===== config.mk =====
export PLATFORM = ihp-sg13g2
export DESIGN_NAME = hack_pc_unit_flat
export DESIGN_NICKNAME = d
export VERILOG_FILES = /design/src/rtl/hack_pc_unit_pkg.sv /design/src/rtl/hack_pc_unit_if.sv /design/src/rtl/hack_jump_cond.sv /design/src/rtl/hack_pc_unit.sv /design/src/flat_wrapper.sv
export SDC_FILE = /design/constraint.sdc
export NUM_CORES = 1
export LEC_CHECK = 0
export BUFFER_PORTS_ARGS = -buffer_cell sg13g2_buf_2
export CAP_MARGIN = 10
export CORE_ASPECT_RATIO = 0.75
export CORE_UTILIZATION = 25
export CTS_CLUSTER_SIZE = 4
export DETAILED_ROUTE_END_ITERATION = 8
export SYNTH_ARGS = -nofsm -noshare
export SYNTH_HDL_FRONTEND = slang
export SYNTH_SLANG_ARGS = --single-unit

===== constraint.sdc =====
create_clock -name clk -period 1.6 [get_ports clk]
set_clock_uncertainty 0.2 [all_clocks]
set_input_delay 0.24 -clock clk [delete_from_list [all_inputs] [get_ports clk]]
set_output_delay 0.24 -clock clk [all_outputs]
set_load 0.01 [all_outputs]

===== src/rtl/hack_pc_unit_pkg.sv =====
// Shared Hack datapath types: jump-field encodings, the machine word and PC states.
package hack_pkg;

    localparam int WORD_W = 16;

    typedef logic [WORD_W-1:0] word_t;

    // Jump field: [2] = jump if negative, [1] = jump if zero, [0] = jump if positive
    localparam logic [2:0] JMP_NULL = 3'b000;
    localparam logic [2:0] JMP_JGT  = 3'b001;
    localparam logic [2:0] JMP_JEQ  = 3'b010;
    localparam logic [2:0] JMP_JGE  = 3'b011;
    localparam logic [2:0] JMP_JLT  = 3'b100;
    localparam logic [2:0] JMP_JNE  = 3'b101;
    localparam logic [2:0] JMP_JLE  = 3'b110;
    localparam logic [2:0] JMP_JMP  = 3'b111;

    typedef enum logic {
        RUN  = 1'b0,
        HALT = 1'b1
    } state_t;

endpackage


===== src/rtl/hack_pc_unit_if.sv =====
// Connects the upstream mux / control / ALU flags to the PC stage, and carries the PC outputs back.
interface hack_pc_unit_if #(
    parameter int WIDTH = 16
);
    logic [WIDTH-1:0] in;
    logic             jump_en;
    logic [2:0]       jmp;
    logic             zr;
    logic             ng;
    logic             inc;
    logic             stall;
    logic [WIDTH-1:0] pc;
    logic             taken;
    logic             wrap;
    logic             halted;

    modport master (
        output in, jump_en, jmp, zr, ng, inc, stall,
        input  pc, taken, wrap, halted
    );

    modport slave (
        input  in, jump_en, jmp, zr, ng, inc, stall,
        output pc, taken, wrap, halted
    );
endinterface


===== src/rtl/hack_jump_cond.sv =====
// Jump condition decode: compares the C-instruction jump bits with the ALU flags.
// Latency: purely combinational, zero cycles.
// Backpressure: none; the caller decides whether the result is acted on.
module hack_jump_cond (
    input  logic [2:0] jmp,
    input  logic       zr,
    input  logic       ng,
    input  logic       jump_en,
    output logic       cond
);
    logic pos;

    // zr & ng together is not a legal ALU result; it is decoded literally so both terms fire
    assign pos  = !zr && !ng;
    assign cond = jump_en && ((jmp[2] && ng) || (jmp[1] && zr) || (jmp[0] && pos));

endmodule


===== src/rtl/hack_pc_unit.sv =====
// Program counter: loads a jump target, increments, or holds; freezes on the self-jump halt idiom.
// Latency: one cycle from inputs to pc/taken/wrap; halted follows the halting jump by one more cycle.
// Backpressure: stall holds pc and drops any jump or increment presented that cycle.
module hack_pc_unit
    import hack_pkg::*;
#(
    parameter int               WIDTH        = 16,
    parameter logic [WIDTH-1:0] RESET_VECTOR = '0
) (
    input  logic         clk,
    input  logic         reset,
    hack_pc_unit_if.slave bus
);

    state_t           state_q, state_nxt;
    logic [WIDTH-1:0] pc_q, pc_nxt;
    logic             taken_q, taken_nxt;
    logic             wrap_q, wrap_nxt;
    logic             halted_q;
    logic             cond;

    hack_jump_cond u_jump_cond (
        .jmp     (bus.jmp),
        .zr      (bus.zr),
        .ng      (bus.ng),
        .jump_en (bus.jump_en),
        .cond    (cond)
    );

    always_ff @(posedge clk) begin
        if (reset) begin
            state_q <= RUN;
        end else begin
            state_q <= state_nxt;
        end
    end

    always_comb begin
        state_nxt = state_q;
        pc_nxt    = pc_q;
        taken_nxt = 1'b0;
        wrap_nxt  = 1'b0;
        if (state_q == RUN && !bus.stall) begin
            if (cond) begin
                pc_nxt    = bus.in;
                taken_nxt = 1'b1;
                // Unconditional jump to the current address is the program's halt idiom
                if (bus.in == pc_q && bus.jmp == JMP_JMP) begin
                    state_nxt = HALT;
                end
            end else if (bus.inc) begin
                pc_nxt   = pc_q + WIDTH'(1);
                wrap_nxt = &pc_q;
            end
        end
    end

    always_ff @(posedge clk) begin
        if (reset) begin
            pc_q     <= RESET_VECTOR;
            taken_q  <= 1'b0;
            wrap_q   <= 1'b0;
            halted_q <= 1'b0;
        end else begin
            pc_q     <= pc_nxt;
            taken_q  <= taken_nxt;
            wrap_q   <= wrap_nxt;
            halted_q <= (state_q == HALT);
        end
    end

    assign bus.pc     = pc_q;
    assign bus.taken  = taken_q;
    assign bus.wrap   = wrap_q;
    assign bus.halted = halted_q;

endmodule


===== src/flat_wrapper.sv =====
// flat-port wrapper written by rule: the top's interface ports become plain ports
module hack_pc_unit_flat import hack_pkg::*;
#(
    parameter int               WIDTH        = 16,
    parameter logic [WIDTH-1:0] RESET_VECTOR = '0
)
  (clk, reset, bus_in, bus_jump_en, bus_jmp, bus_zr, bus_ng, bus_inc, bus_stall, bus_pc, bus_taken, bus_wrap, bus_halted);
  hack_pc_unit_if #(.WIDTH(WIDTH)) bus_i ();
  input  logic clk;
  input  logic reset;
  input wire logic [$bits(bus_i.in)-1:0] bus_in;
  input wire logic [$bits(bus_i.jump_en)-1:0] bus_jump_en;
  input wire logic [$bits(bus_i.jmp)-1:0] bus_jmp;
  input wire logic [$bits(bus_i.zr)-1:0] bus_zr;
  input wire logic [$bits(bus_i.ng)-1:0] bus_ng;
  input wire logic [$bits(bus_i.inc)-1:0] bus_inc;
  input wire logic [$bits(bus_i.stall)-1:0] bus_stall;
  output wire logic [$bits(bus_i.pc)-1:0] bus_pc;
  output wire logic [$bits(bus_i.taken)-1:0] bus_taken;
  output wire logic [$bits(bus_i.wrap)-1:0] bus_wrap;
  output wire logic [$bits(bus_i.halted)-1:0] bus_halted;
  assign bus_i.in = bus_in;
  assign bus_i.jump_en = bus_jump_en;
  assign bus_i.jmp = bus_jmp;
  assign bus_i.zr = bus_zr;
  assign bus_i.ng = bus_ng;
  assign bus_i.inc = bus_inc;
  assign bus_i.stall = bus_stall;
  assign bus_pc = bus_i.pc;
  assign bus_taken = bus_i.taken;
  assign bus_wrap = bus_i.wrap;
  assign bus_halted = bus_i.halted;
  hack_pc_unit #(.WIDTH(WIDTH), .RESET_VECTOR(RESET_VECTOR)) u_core (.clk(clk), .reset(reset), .bus(bus_i));
endmodule

=== Word-level counts from Yosys, hierarchy flattened ===
Cells that the tools add are included.

* Register bits: 20
* Input bits: 26
* Output and inout bits: 19
* Word-level logic and storage cells: 32

* $add $sub $neg: 1
* Eq/ne operators: 2
* Muxes and demuxes: 3
* Bitwise gates (word level): 3
* Reductions and logical operators: 18

{| class="wikitable"
|+ Operator list
! cell !! number
|-
| $mux 16 || 2
|-
| $add 16x1->16 const B || 1
|-
| $eq 16x16->1 || 1
|-
| $reduce_and 16->1 || 1
|-
| $logic_and 1x1->1 || 7
|-
| $reduce_or 4->1 || 1
|-
| $eq 3x3->1 const B || 1
|-
| $logic_not 1->1 || 3
|-
| $not 1->1 || 3
|-
| $reduce_and 3->1 || 1
|-
| $logic_or 1x1->1 || 2
|-
| $reduce_and 2->1 || 1
|-
| $reduce_bool 2->1 || 1
|-
| $reduce_or 2->1 || 1
|-
| $mux 1 || 1
|}

=== Depth between registers and ports, before layout ===
Gate-level depths: netlist (run 1).

* Depth after elaboration: 7
* Gate-level depth with buffers: 7

=== Hierarchy ===
A second synthesis (run 1) with hierarchy kept.

* Cells, all modules: 196
* Area, all modules: 2,790.4 µm²

{| class="wikitable"
|+ Modules (own cells, without submodules)
! module !! instances !! cells an instance !! area an instance (µm²) !! seq. area each (µm²)
|-
| hack_pc_unit || 1 || 192 || 2,752.3 || 979.8
|-
| hack_jump_cond || 1 || 4 || 38.1 || 0.0
|}

=== Worst setup path after synthesis (run 1) ===
OpenSTA, ideal clock, no wires.

* Path kind: register -> register
* Start point: register u_core.pc_q[0] (netlist: u_core.bus.pc[0])
* End point: register u_core.pc_q[14] (netlist: u_core.bus.pc[14])
* Arrival: 1,019 ps
* Required time: 1,274 ps
* Slack: 255 ps
* Stages on the path, launching flop included: 7
* Clock period less this slack: 1,345 ps
* Cells stage by stage: dfrbpq_1 -> buf_8 -> nand4_1 -> nor4_2 -> a21oi_1 -> o21ai_1 -> nand3_1

* Cells in the longest elaborated chain, start to end: 3

{| class="wikitable"
|+ RTL lines
! element !! line !! RTL
|-
| from (decl) || hack_pc_unit.sv:16 || <nowiki>logic [WIDTH-1:0] pc_q, pc_nxt;</nowiki>
|-
| from (signal assigned) || hack_pc_unit.sv:65 || <nowiki>pc_q <= pc_nxt;</nowiki>
|-
| $add 16x1->16 || hack_pc_unit.sv:52 || <nowiki>pc_nxt = pc_q + WIDTH'(1);</nowiki>
|-
| $mux 16 || hack_pc_unit.sv:51 || <nowiki>end else if (bus.inc) begin</nowiki>
|-
| $mux 16 || hack_pc_unit.sv:44 || <nowiki>if (cond) begin</nowiki>
|}

Every way passes these cells. The select of a mux whose other input is x is not followed.
A chain may end at the register's enable or synchronous reset.

=== Worst setup path in the final report (run 1) ===
* Start point: register u_core.pc_q[6] (netlist: u_core.bus.pc[6])
* End point: register u_core.pc_q[15] (netlist: u_core.bus.pc[15])

Same word-level chain as after synthesis.

==> results by group, run 1 <==
Floorplan
  • Core area: 10600 µm²
  • Std-Cell Rows: 23
  • DIE AREA: 19900 µm²
  • Tap cells: 0
  • Die extent in x: 157 µm
  • Initial Util: 0.265
  • I/O pins: 45
  • Die Y: 127 µm

Power and ir drop
  • Pleak: 447 nW
  • VDD IR-drop max: 0.00373 V
  • Cell Pwr Density: 318 nW/µm²

Global route
  • Initial antenna violation count: 0
  • Tot GR Track Use: 0.0522
  • Metal4 Use GR: 0
  • Gr ovfl total: 0
  • GR Util Metal2: 0.121
  • Largest net degree at the start of global routing: 9
  • Global routing's busiest layer: Metal2
  • First-pass GRT wire length: 11.9 mm
  • Vias in the first global route: 1827
  • Metal3 Use GR: 0.0913

Detailed routing
  • Initial DRC count: 129
  • Post-DRT Antenna Nets: 0
  • Total vias in the final route: 1758
  • Final wirelength: 7.57 mm
  • Via density: 6.08
  • Routed WL per cell: 26.2 µm
  • DRC Markers: 0
  • DR pass1 iterations: 4

Yosys
  • Distinct cells, synth: 29
  • Synthesized area: 2810 µm²
  • Main area contributors after synthesis: dfrbpq_1 (35%), o21ai_1 (8.1%), a21oi_1 (7.1%)
  • Area fraction in compound gates after synthesis: 0.218
  • Mux cell area share after synthesis: 0.0129
  • Largest family of logic cells by synthesized area: simple AND/OR/NAND/NOR gates
  • Top FF cell, synth: dfrbpq_1
  • Synth Instances: 202
  • Syn Area/Cell: 13.9 µm²
  • Synth Register Bits: 20
  • Synth warn: 1
  • Biggest area consumer among synthesized cells: dfrbpq_1
  • Register area share after synthesis: 0.349
  • Post-synth top area share: 0.349
  • Xor-xnor portion of the synthesized cell area: 0.0828
  • Post-synthesis simple-gate area fraction: 0.276

Final layout
  • Ratio of cells with drive above 1 in the final layout: 0.194
  • Commonest cells after routing, fill and taps aside: buf_2 (49), o21ai_1 (25), buf_1 (25), a21oi_1 (22)
  • Area of the multi-input gates: 1650 µm²
  • Register Area: 980 µm²
  • FILL cells: 737
  • Leading cell type in the layout, fill and taps excluded: buf_2
  • N_diodes: 0
  • Final nets: 317
  • Area Overhead vs Synth: 26.5%
  • Final Non-Filler Cells: 289

Timing
  • WHS: 0.0651 ns
  • Max-fanout violation count: 0
  • Unrepaired setup endpoints after global routing: false
  • Minimum clock period: 1.48 ns
  • Slew Limit Headroom: 0.889
  • Setup TNS: 0 ns
  • Setup violations, final: 0
  • Slew Viols, Final: 0
  • F_max: 0.677 GHz
  • Tcrit/Tclk final: 0.924
  • Worst-Margin Slew: 0.279 ns
  • Final number of hold-violating endpoints: 0

Critical path
  • Worst Setup End Kind: flip-flop
  • CP Max Fanout: 8
  • Worst R2R Path Depth: 7
  • CP arrival: 1.33 ns
  • WS Path Type: reg -> reg
  • Setup crit start kind: flip-flop
  • Critical Path RT: 1.46 ns

Clocking
  • Clock root cell: buf_4
  • Clock slew at reported path FFs: 0.04 ns
  • CTS tree: done
  • Worst-Skew Late Latency: 0.19 ns
  • CTS HTree Levels: 2
  • Total clock buffers created by CTS: 5
  • Max Buffers Root-to-Sink: 2
  • CTS Sinks: 20

Hold path
  • HP Class: in -> reg
  • Hold Crit Depth: 3

Placed design
  • Port-buffer cells: 44
  • Dpl hpwl: 6.11 mm
  • RePlAce Congestion: 0.474
  • Inst Count DP: 280

Flow run
  • Max-cap violations: 0

Run status
  • Outcome: finished clean
## worst paths after layout
path / endpoint / slack, ns / from
worst max-delay path: u_core.bus.pc[15] / 0.12 / u_core.bus.pc[6]
worst min-delay path: u_core.bus.pc[14] / 0.07 / bus_in[14]
worst max register to register: u_core.bus.pc[15] / 0.12 / u_core.bus.pc[6]
worst min register to register: u_core.bus.halted / 0.10 / u_core.state_q
## layer usage
metal,vias up,wire (µm)
Metal4,0,142
Metal3,29,3770
Metal2,817,3660
Metal1,912,-
Metal5,-,0
## cells by family (layout without fill, tap and decap cells)
group	after synthesis	after routing
flip-flops	20	20
AO/OA/AOI/OAI	63	63
XOR/XNOR	16	16
AND/OR/NAND/NOR	78	78
buffers and inverters	22	90
multiplexers	2	2
other	1	20
## synth_stat cells, drive strengths merged, types with 3 or more instances
library cell / instances
a21oi: 22
a22oi: 12
and2: 5
and4: 4
buf: 12
dfrbpq: 20
inv: 10
nand2: 5
nand2b: 6
nand3: 10
nand4: 14
nor2: 11
nor2b: 9
nor3: 4
nor4: 3
o21ai: 25
or4: 5
xnor2: 13
xor2: 3
## power by group
part | internal [mW] | switching (mW)
Sequential | 0.699 | 0.0172
Combinational | 0.0783 | 0.102
Clock | 0.115 | 0.118
Total | 0.892 | 0.237
## what timing repair did
| action | 4_1_cts | 5_1_grt |
|---|---|---|
| hold buffers | 1 | 0 |
| resized for setup | 0 | 0 |
| setup buffers | 0 | 3 |
| endpoints found under the hold margin | 1 | 0 |
| setup endpoints to repair | 0 | 4 |
## final cells by class
class,instances,share of cell area
Clock buffer,5,0.0204
Inverter,10,0.0153
Multi-Input combinational cell,159,0.466
Sequential cell,20,0.276
Tie cell,20,0.0409
Timing Repair Buffer,75,0.181
## sequential cells by signal, summed over array words and instances (netlist names)
signal / flops
u_core.bus.wrap: 1
u_core.bus.halted: 1
u_core.state_q: 1
u_core.bus.taken: 1
u_core.bus.pc: 16
## through the flow
stage           util  cell area, µm²  worst slack [ns]  power [mW]
5_1_grt        0.335            3550            0.0553        1.18
6_report       0.335            3550             0.122        1.13
2_1_floorplan      -            2940             0.255       0.822
3_3_place_gp   0.324            3430             0.122       0.899
4_1_cts        0.332            3520            0.0335        1.14
3_5_place_dp   0.324            3430            0.0541       0.901
## critical path, cell delays in order, from the launching register on
cell	delay [ns]
dfrbpq_1	0.25
nand3_1	0.16
buf_1	0.19
nor4_2	0.19
buf_2	0.15
nand2_1	0.06
nand4_1	0.06
nand4_1	0.09
(Power assumes the default switching activity.)
==> inputs of run 2 (changes only) <==
--- a/config.mk
+++ b/config.mk
@@ -5,12 +5,13 @@
 export SDC_FILE = /design/constraint.sdc
 export NUM_CORES = 1
 export LEC_CHECK = 0
-export BUFFER_PORTS_ARGS = -buffer_cell sg13g2_buf_2
+export BUFFER_PORTS_ARGS = -buffer_cell sg13g2_buf_4
 export CAP_MARGIN = 10
 export CORE_ASPECT_RATIO = 0.75
 export CORE_UTILIZATION = 25
 export CTS_CLUSTER_SIZE = 4
 export DETAILED_ROUTE_END_ITERATION = 8
+export SKIP_CTS_REPAIR_TIMING = 1
 export SYNTH_ARGS = -nofsm -noshare
 export SYNTH_HDL_FRONTEND = slang
 export SYNTH_SLANG_ARGS = --single-unit
==> results by group, run 2 (synthesized netlist as in run 1, its figures left out) <==
Timing
  • Slew Viols, Final: 0
  • Final number of hold-violating endpoints: 0
  • F_max: 0.689 GHz
  • Worst-Margin Slew: 0.308 ns
  • Setup violations, final: 0
  • Tcrit/Tclk final: 0.907
  • Minimum clock period: 1.45 ns
  • Max-fanout violation count: 0
  • WHS: 0.0333 ns
  • Unrepaired setup endpoints after global routing: false
  • Slew Limit Headroom: 0.877
  • Setup TNS: 0 ns

Detailed routing
  • Total vias in the final route: 1768
  • Routed WL per cell: 26.3 µm
  • Final wirelength: 7.56 mm
  • DRC Markers: 0
  • Post-DRT Antenna Nets: 0
  • Via density: 6.14
  • DR pass1 iterations: 4
  • Initial DRC count: 127
  • Metal3 wire len: 3.69 mm
  • Metal4 WL: 172 µm
  • Metal2 WL: 3.70 mm

Final layout
  • Area of the multi-input gates: 1660 µm²
  • Leading cell type in the layout, fill and taps excluded: buf_4
  • Largest register FFs: 16
  • N_diodes: 0
  • Utilization after layout: 0.356
  • Ratio of cells with drive above 1 in the final layout: 0.184
  • Final Non-Filler Cells: 288
  • Register Area: 980 µm²
  • Final nets: 316
  • Commonest cells after routing, fill and taps aside: buf_4 (49), buf_1 (29), o21ai_1 (25), a21oi_1 (21)
  • Area Overhead vs Synth: 34.4%
  • FILL cells: 705

Floorplan
  • Tap cells: 0
  • Initial Util: 0.265
  • Die extent in x: 157 µm
  • Die Y: 127 µm
  • Std-Cell Rows: 23
  • Core area: 10600 µm²
  • DIE AREA: 19900 µm²
  • I/O pins: 45

Power and ir drop
  • Clk pwr share: 0.207
  • VDD IR-drop max: 0.00601 V
  • Pwr Total: 1.16 mW
  • Sequential fraction of design power: 0.616
  • Combinational share of power: 0.177
  • Internal power: 0.911 mW
  • Cell Pwr Density: 307 nW/µm²
  • Net Switching: 0.245 mW
  • Pleak: 443 nW
  • Sw frac: 0.212

Critical path
  • R2R setup slack: 0.15 ns
  • WS Path Type: reg -> reg
  • CP Max Fanout: 6
  • CP cell instances: nand4_1 -> buf_1 -> nor4_2 -> a21oi_1 -> o21ai_1 -> nand3_1
  • CP arrival: 1.33 ns
  • Worst Setup End Kind: flip-flop
  • Critical Path RT: 1.48 ns
  • Crit-path max cell delay: 0.30 ns
  • Reg2Reg Capture Point: u_core.bus.pc[14]
  • Worst R2R Start: u_core.bus.pc[1]
  • Slowest-stage cell, CP: nor4_2
  • Worst R2R Path Depth: 6
  • Setup crit start kind: flip-flop

Run status
  • Outcome: finished clean

Placed design
  • Inst Count DP: 283
  • RePlAce Congestion: 0.474
  • Port-buffer cells: 44
  • Dpl hpwl: 6.11 mm

Clocking
  • Clock slew at reported path FFs: 0.05 ns
  • CTS Sinks: 20
  • Total clock buffers created by CTS: 5
  • Clock root cell: buf_4
  • Max Buffers Root-to-Sink: 2
  • Worst-Skew Late Latency: 0.19 ns
  • CTS HTree Levels: 2
  • CTS tree: done

Hold path
  • Hold Path Sink: u_core.bus.pc[14]
  • Hold Crit Depth: 3
  • HP Class: in -> reg
  • Worst hold start: bus_in[14]

Global route
  • Gr ovfl total: 0
  • First-pass GRT wire length: 11.8 mm
  • Tot GR Track Use: 0.0532
  • Largest net degree at the start of global routing: 9
  • Initial antenna violation count: 0
  • Vias in the first global route: 1842

Flow run
  • Max-cap violations: 0
-- run 2: changes by cell type in the layout (fill, tap and decap cells not counted), sizes merged --
cell / change
dlygate4sd3: -1
-- run 2: final cells by class --
type	count	area share
multi-input combinational	159	0.440
sequential	20	0.260
timing repair buffer	74	0.228
tie	20	0.0385
clock buffer	5	0.0192
inverter	10	0.0144
-- run 2: metal layers --
layer	GRT usage	vias up	share of wire
Metal2	0.122	825	0.49
Metal5	0	-	0
Metal4	0	0	0.023
Metal1	-	908	-
Metal3	0.0938	35	0.49
-- run 2: critical path, delay by kind of cell (launching register included) --
family          cells  cell delay (ns)
compound gates      2             0.20
buf+inv             1             0.16
flops               1             0.26
simple gates        3             0.52
-- run 2: stage by stage --
| stage | setup WS (ns) | cell area (µm²) |
|---|---|---|
| floorplan | 0.255 | 2940 |
| global placement | 0.137 | 3690 |
| detailed placement | 0.113 | 3690 |
| CTS | 0.139 | 3760 |
| global route | 0.000194 | 3770 |
| finish | 0.150 | 3770 |
-- run 2: worst max-delay path by stage --
| stage | start | to | slack (ns) | depth (start not counted) |
|---|---|---|---|---|
| 2_1_floorplan | u_core.bus.pc[0] | u_core.bus.pc[14] | 0.26 | 6 |
| 3_3_place_gp | bus_ng | u_core.bus.pc[8] | 0.14 | 9 |
| 3_5_place_dp | bus_ng | u_core.bus.pc[9] | 0.11 | 9 |
| 4_1_cts | u_core.bus.pc[1] | u_core.bus.pc[6] | 0.14 | 6 |
| 5_1_grt | u_core.bus.pc[1] | u_core.bus.pc[14] | 0.0002 | 6 |
| 6_report | u_core.bus.pc[1] | u_core.bus.pc[14] | 0.15 | 6 |
-- run 2: power by group through the flow --
stage | logic, mW | registers (mW) | clock network (mW)
5_1_grt | 0.224 | 0.714 | 0.268
4_1_cts | 0.203 | 0.712 | 0.246
6_report | 0.205 | 0.712 | 0.240
3_3_place_gp | 0.199 | 0.720 | 0
2_1_floorplan | 0.0979 | 0.725 | 0
3_5_place_dp | 0.201 | 0.721 | 0
==> inputs of run 3 (changes only) <==
--- a/config.mk
+++ b/config.mk
@@ -5,6 +5,7 @@
 export SDC_FILE = /design/constraint.sdc
 export NUM_CORES = 1
 export LEC_CHECK = 0
+export ABC_AREA = 1
 export BUFFER_PORTS_ARGS = -buffer_cell sg13g2_buf_4
 export CAP_MARGIN = 10
 export CORE_ASPECT_RATIO = 0.75
==> results by group, run 3 <==
Timing
  • Slew Viols, Final: 0
  • Unrepaired setup endpoints after global routing: true
  • Final worst slack: -0.0719 ns
  • Max-fanout violation count: 0
  • Tcrit/Tclk final: 1.04
  • Slew Limit Headroom: 0.917
  • Worst-Margin Slew: 0.207 ns
  • Setup TNS: -0.262 ns
  • F_max: 0.598 GHz
  • Final number of hold-violating endpoints: 0
  • Setup violations, final: 5
  • WHS: 0.00155 ns
  • Minimum clock period: 1.67 ns

Global route
  • First-pass GRT wire length: 9.84 mm
  • Largest net degree at the start of global routing: 9
  • Initial antenna violation count: 0
  • Vias in the first global route: 1598
  • Gr ovfl total: 0
  • Tot GR Track Use: 0.0486

Critical path
  • Slowest-stage cell, CP: dfrbpq_2
  • CP Max Fanout: 4
  • Crit-path max cell delay: 0.20 ns
  • CP cell instances: nand2_2 -> nor3_2 -> nand4_1 -> nor3_2 -> nand4_1 -> nor3_2 -> xor2_1 -> o21ai_1 -> a21oi_2
  • Worst Setup End Kind: flip-flop
  • Reg2Reg Capture Point: u_core.bus.pc[14]
  • Top delay family on crit path: simple AND/OR/NAND/NOR gates
  • Critical Path RT: 1.46 ns
  • Most common cell on crit path: nor3_2
  • Worst R2R Path Depth: 9
  • CP arrival: 1.54 ns
  • WS Path Type: reg -> reg
  • Setup crit start kind: flip-flop
  • Worst setup path start: u_core.bus.pc[0]
  • R2R setup slack: -0.07 ns
  • Worst R2R Start: u_core.bus.pc[0]
  • Crit path buf inv count: 0

Yosys
  • Synthesized area: 2480 µm²
  • Synth Register Bits: 20
  • Synth warn: 1
  • Syn Area/Cell: 13.4 µm²
  • Area fraction in compound gates after synthesis: 0.218
  • Main area contributors after synthesis: dfrbpq_1 (39%), a21oi_1 (8.0%), nand2_1 (7.9%)
  • Top FF cell, synth: dfrbpq_1
  • Largest family of logic cells by synthesized area: simple AND/OR/NAND/NOR gates
  • Most common cell in the netlist: inv_1
  • Mux cell area share after synthesis: 0
  • Xor-xnor portion of the synthesized cell area: 0.0584
  • Synth cell count leaders: inv_1 (29), nand2_1 (27), a21oi_1 (22), dfrbpq_1 (20)
  • Biggest area consumer among synthesized cells: dfrbpq_1
  • Synth Instances: 186
  • Register area share after synthesis: 0.394
  • Distinct cells, synth: 26
  • Post-synthesis simple-gate area fraction: 0.234
  • Post-synth top area share: 0.394

Clocking
  • Total clock buffers created by CTS: 5
  • CTS HTree Levels: 2
  • CTS Sinks: 20
  • Clock root cell: buf_4
  • Clock slew at reported path FFs: 0.04 ns
  • CTS tree: done
  • Max Buffers Root-to-Sink: 2
  • Worst-Skew Late Latency: 0.19 ns

Floorplan
  • Initial Util: 0.260
  • Die Y: 121 µm
  • Core area: 9540 µm²
  • Tap cells: 0
  • I/O pins: 45
  • DIE AREA: 18200 µm²
  • Std-Cell Rows: 22
  • Die extent in x: 150 µm

Power and ir drop
  • VDD IR-drop max: 0.00604 V
  • Pwr Total: 1.16 mW
  • Cell Pwr Density: 327 nW/µm²
  • Pleak: 387 nW

Placed design
  • RePlAce Congestion: 0.483
  • Dpl hpwl: 5.36 mm
  • Port-buffer cells: 44
  • Inst Count DP: 269

Final layout
  • N_diodes: 0
  • Commonest cells after routing, fill and taps aside: buf_4 (50), inv_1 (29), buf_1 (29), nand2_1 (26), a21oi_1 (22)
  • Area Overhead vs Synth: 43.0%
  • Largest register FFs: 16
  • FILL cells: 647
  • Final nets: 305
  • Ratio of cells with drive above 1 in the final layout: 0.250
  • Utilization after layout: 0.372
  • Final Non-Filler Cells: 280
  • Leading cell type in the layout, fill and taps excluded: buf_4

Hold path
  • Worst hold start: reset
  • Hold Crit Depth: 2
  • HP Class: in -> reg
  • Hold Path Sink: u_core.bus.halted

Detailed routing
  • Routed WL per cell: 22.5 µm
  • Total vias in the final route: 1443
  • Initial DRC count: 58
  • Metal2 WL: 3.11 mm
  • Metal4 WL: 19 µm
  • Final wirelength: 6.29 mm
  • DR pass1 iterations: 4
  • Via density: 5.15
  • Metal3 wire len: 3.15 mm
  • Post-DRT Antenna Nets: 0
  • DRC Markers: 0

Run status
  • Violated checks: setup timing
  • Outcome: finished with violations

Flow run
  • Max-cap violations: 0
run 3: cell types whose count changed in the layout (fill, tap and decap cells not counted), sizes merged, moves of 4 or more:
cell | previous run | this run
nand3 | 10 | 4
nand4 | 14 | 5
inv | 10 | 30
o21ai | 25 | 12
a22oi | 12 | 2
xnor2 | 13 | 5
nor3 | 4 | 8
nor2b | 9 | 2
a221oi | 2 | 9
and2 | 5 | 0
or4 | 5 | 0
nand2 | 5 | 30
run 3: routing by layer:
metal	share of wire	global-route usage
Metal5	0.0016	0
Metal4	0.0030	0
Metal3	0.50	0.0880
Metal2	0.49	0.108
run 3: stage by stage:
stage               worst slack, ns  instance area (µm²)
floorplan                   -0.0502                 2630
global placement            -0.0124                 3410
detailed placement          -0.0442                 3410
CTS                         -0.0662                 3510
global route                 -0.176                 3550
finish                      -0.0719                 3550
run 3: area by class of cell:
class                           count  area [µm²]  area share
Sequential cell                    20         987       0.278
Inverter                           30         165      0.0465
Timing Repair Buffer               74         869       0.245
Multi-Input combinational cell    128        1290       0.364
Tie cell                           20         145      0.0409
Clock buffer                        8        94.3      0.0266
run 3: worst reg2reg max path: stages (launching register included):
cell and delay [ns]:
dfrbpq_2 0.20, nand2_2 0.07, nor3_2 0.10, nand4_1 0.17, nor3_2 0.11, nand4_1 0.19
nor3_2 0.19, xor2_1 0.17, o21ai_1 0.09, a21oi_2 0.06
run 3: kinds of logic (layout without fill, tap and decap cells):
kind of cell,Yosys count,after routing
and+or+nand+nor,67,67
AOI/OAI and AO/OA,51,51
buffers and inverters,37,112
DFF,20,20
xor gates and xnor gates,10,10
other,1,20
run 3: power breakdown:
| group | switching [mW] | internal (mW) |
|---|---|---|
| Clock | 0.119 | 0.136 |
| Combinational | 0.100 | 0.0914 |
| Sequential | 0.0121 | 0.702 |
| Total | 0.232 | 0.930 |
run 3: worst max path at each step:
| stage | end | slack [ns] | cells past startpoint |
|---|---|---|---|
| finish | u_core.bus.pc[14] | -0.07 | 9 |
| global route | u_core.bus.pc[13] | -0.18 | 11 |
| CTS | u_core.bus.pc[13] | -0.07 | 11 |
| detailed placement | u_core.bus.pc[15] | -0.04 | 11 |
| global placement | u_core.bus.wrap | -0.01 | 8 |
| floorplan | u_core.bus.pc[14] | -0.05 | 9 |
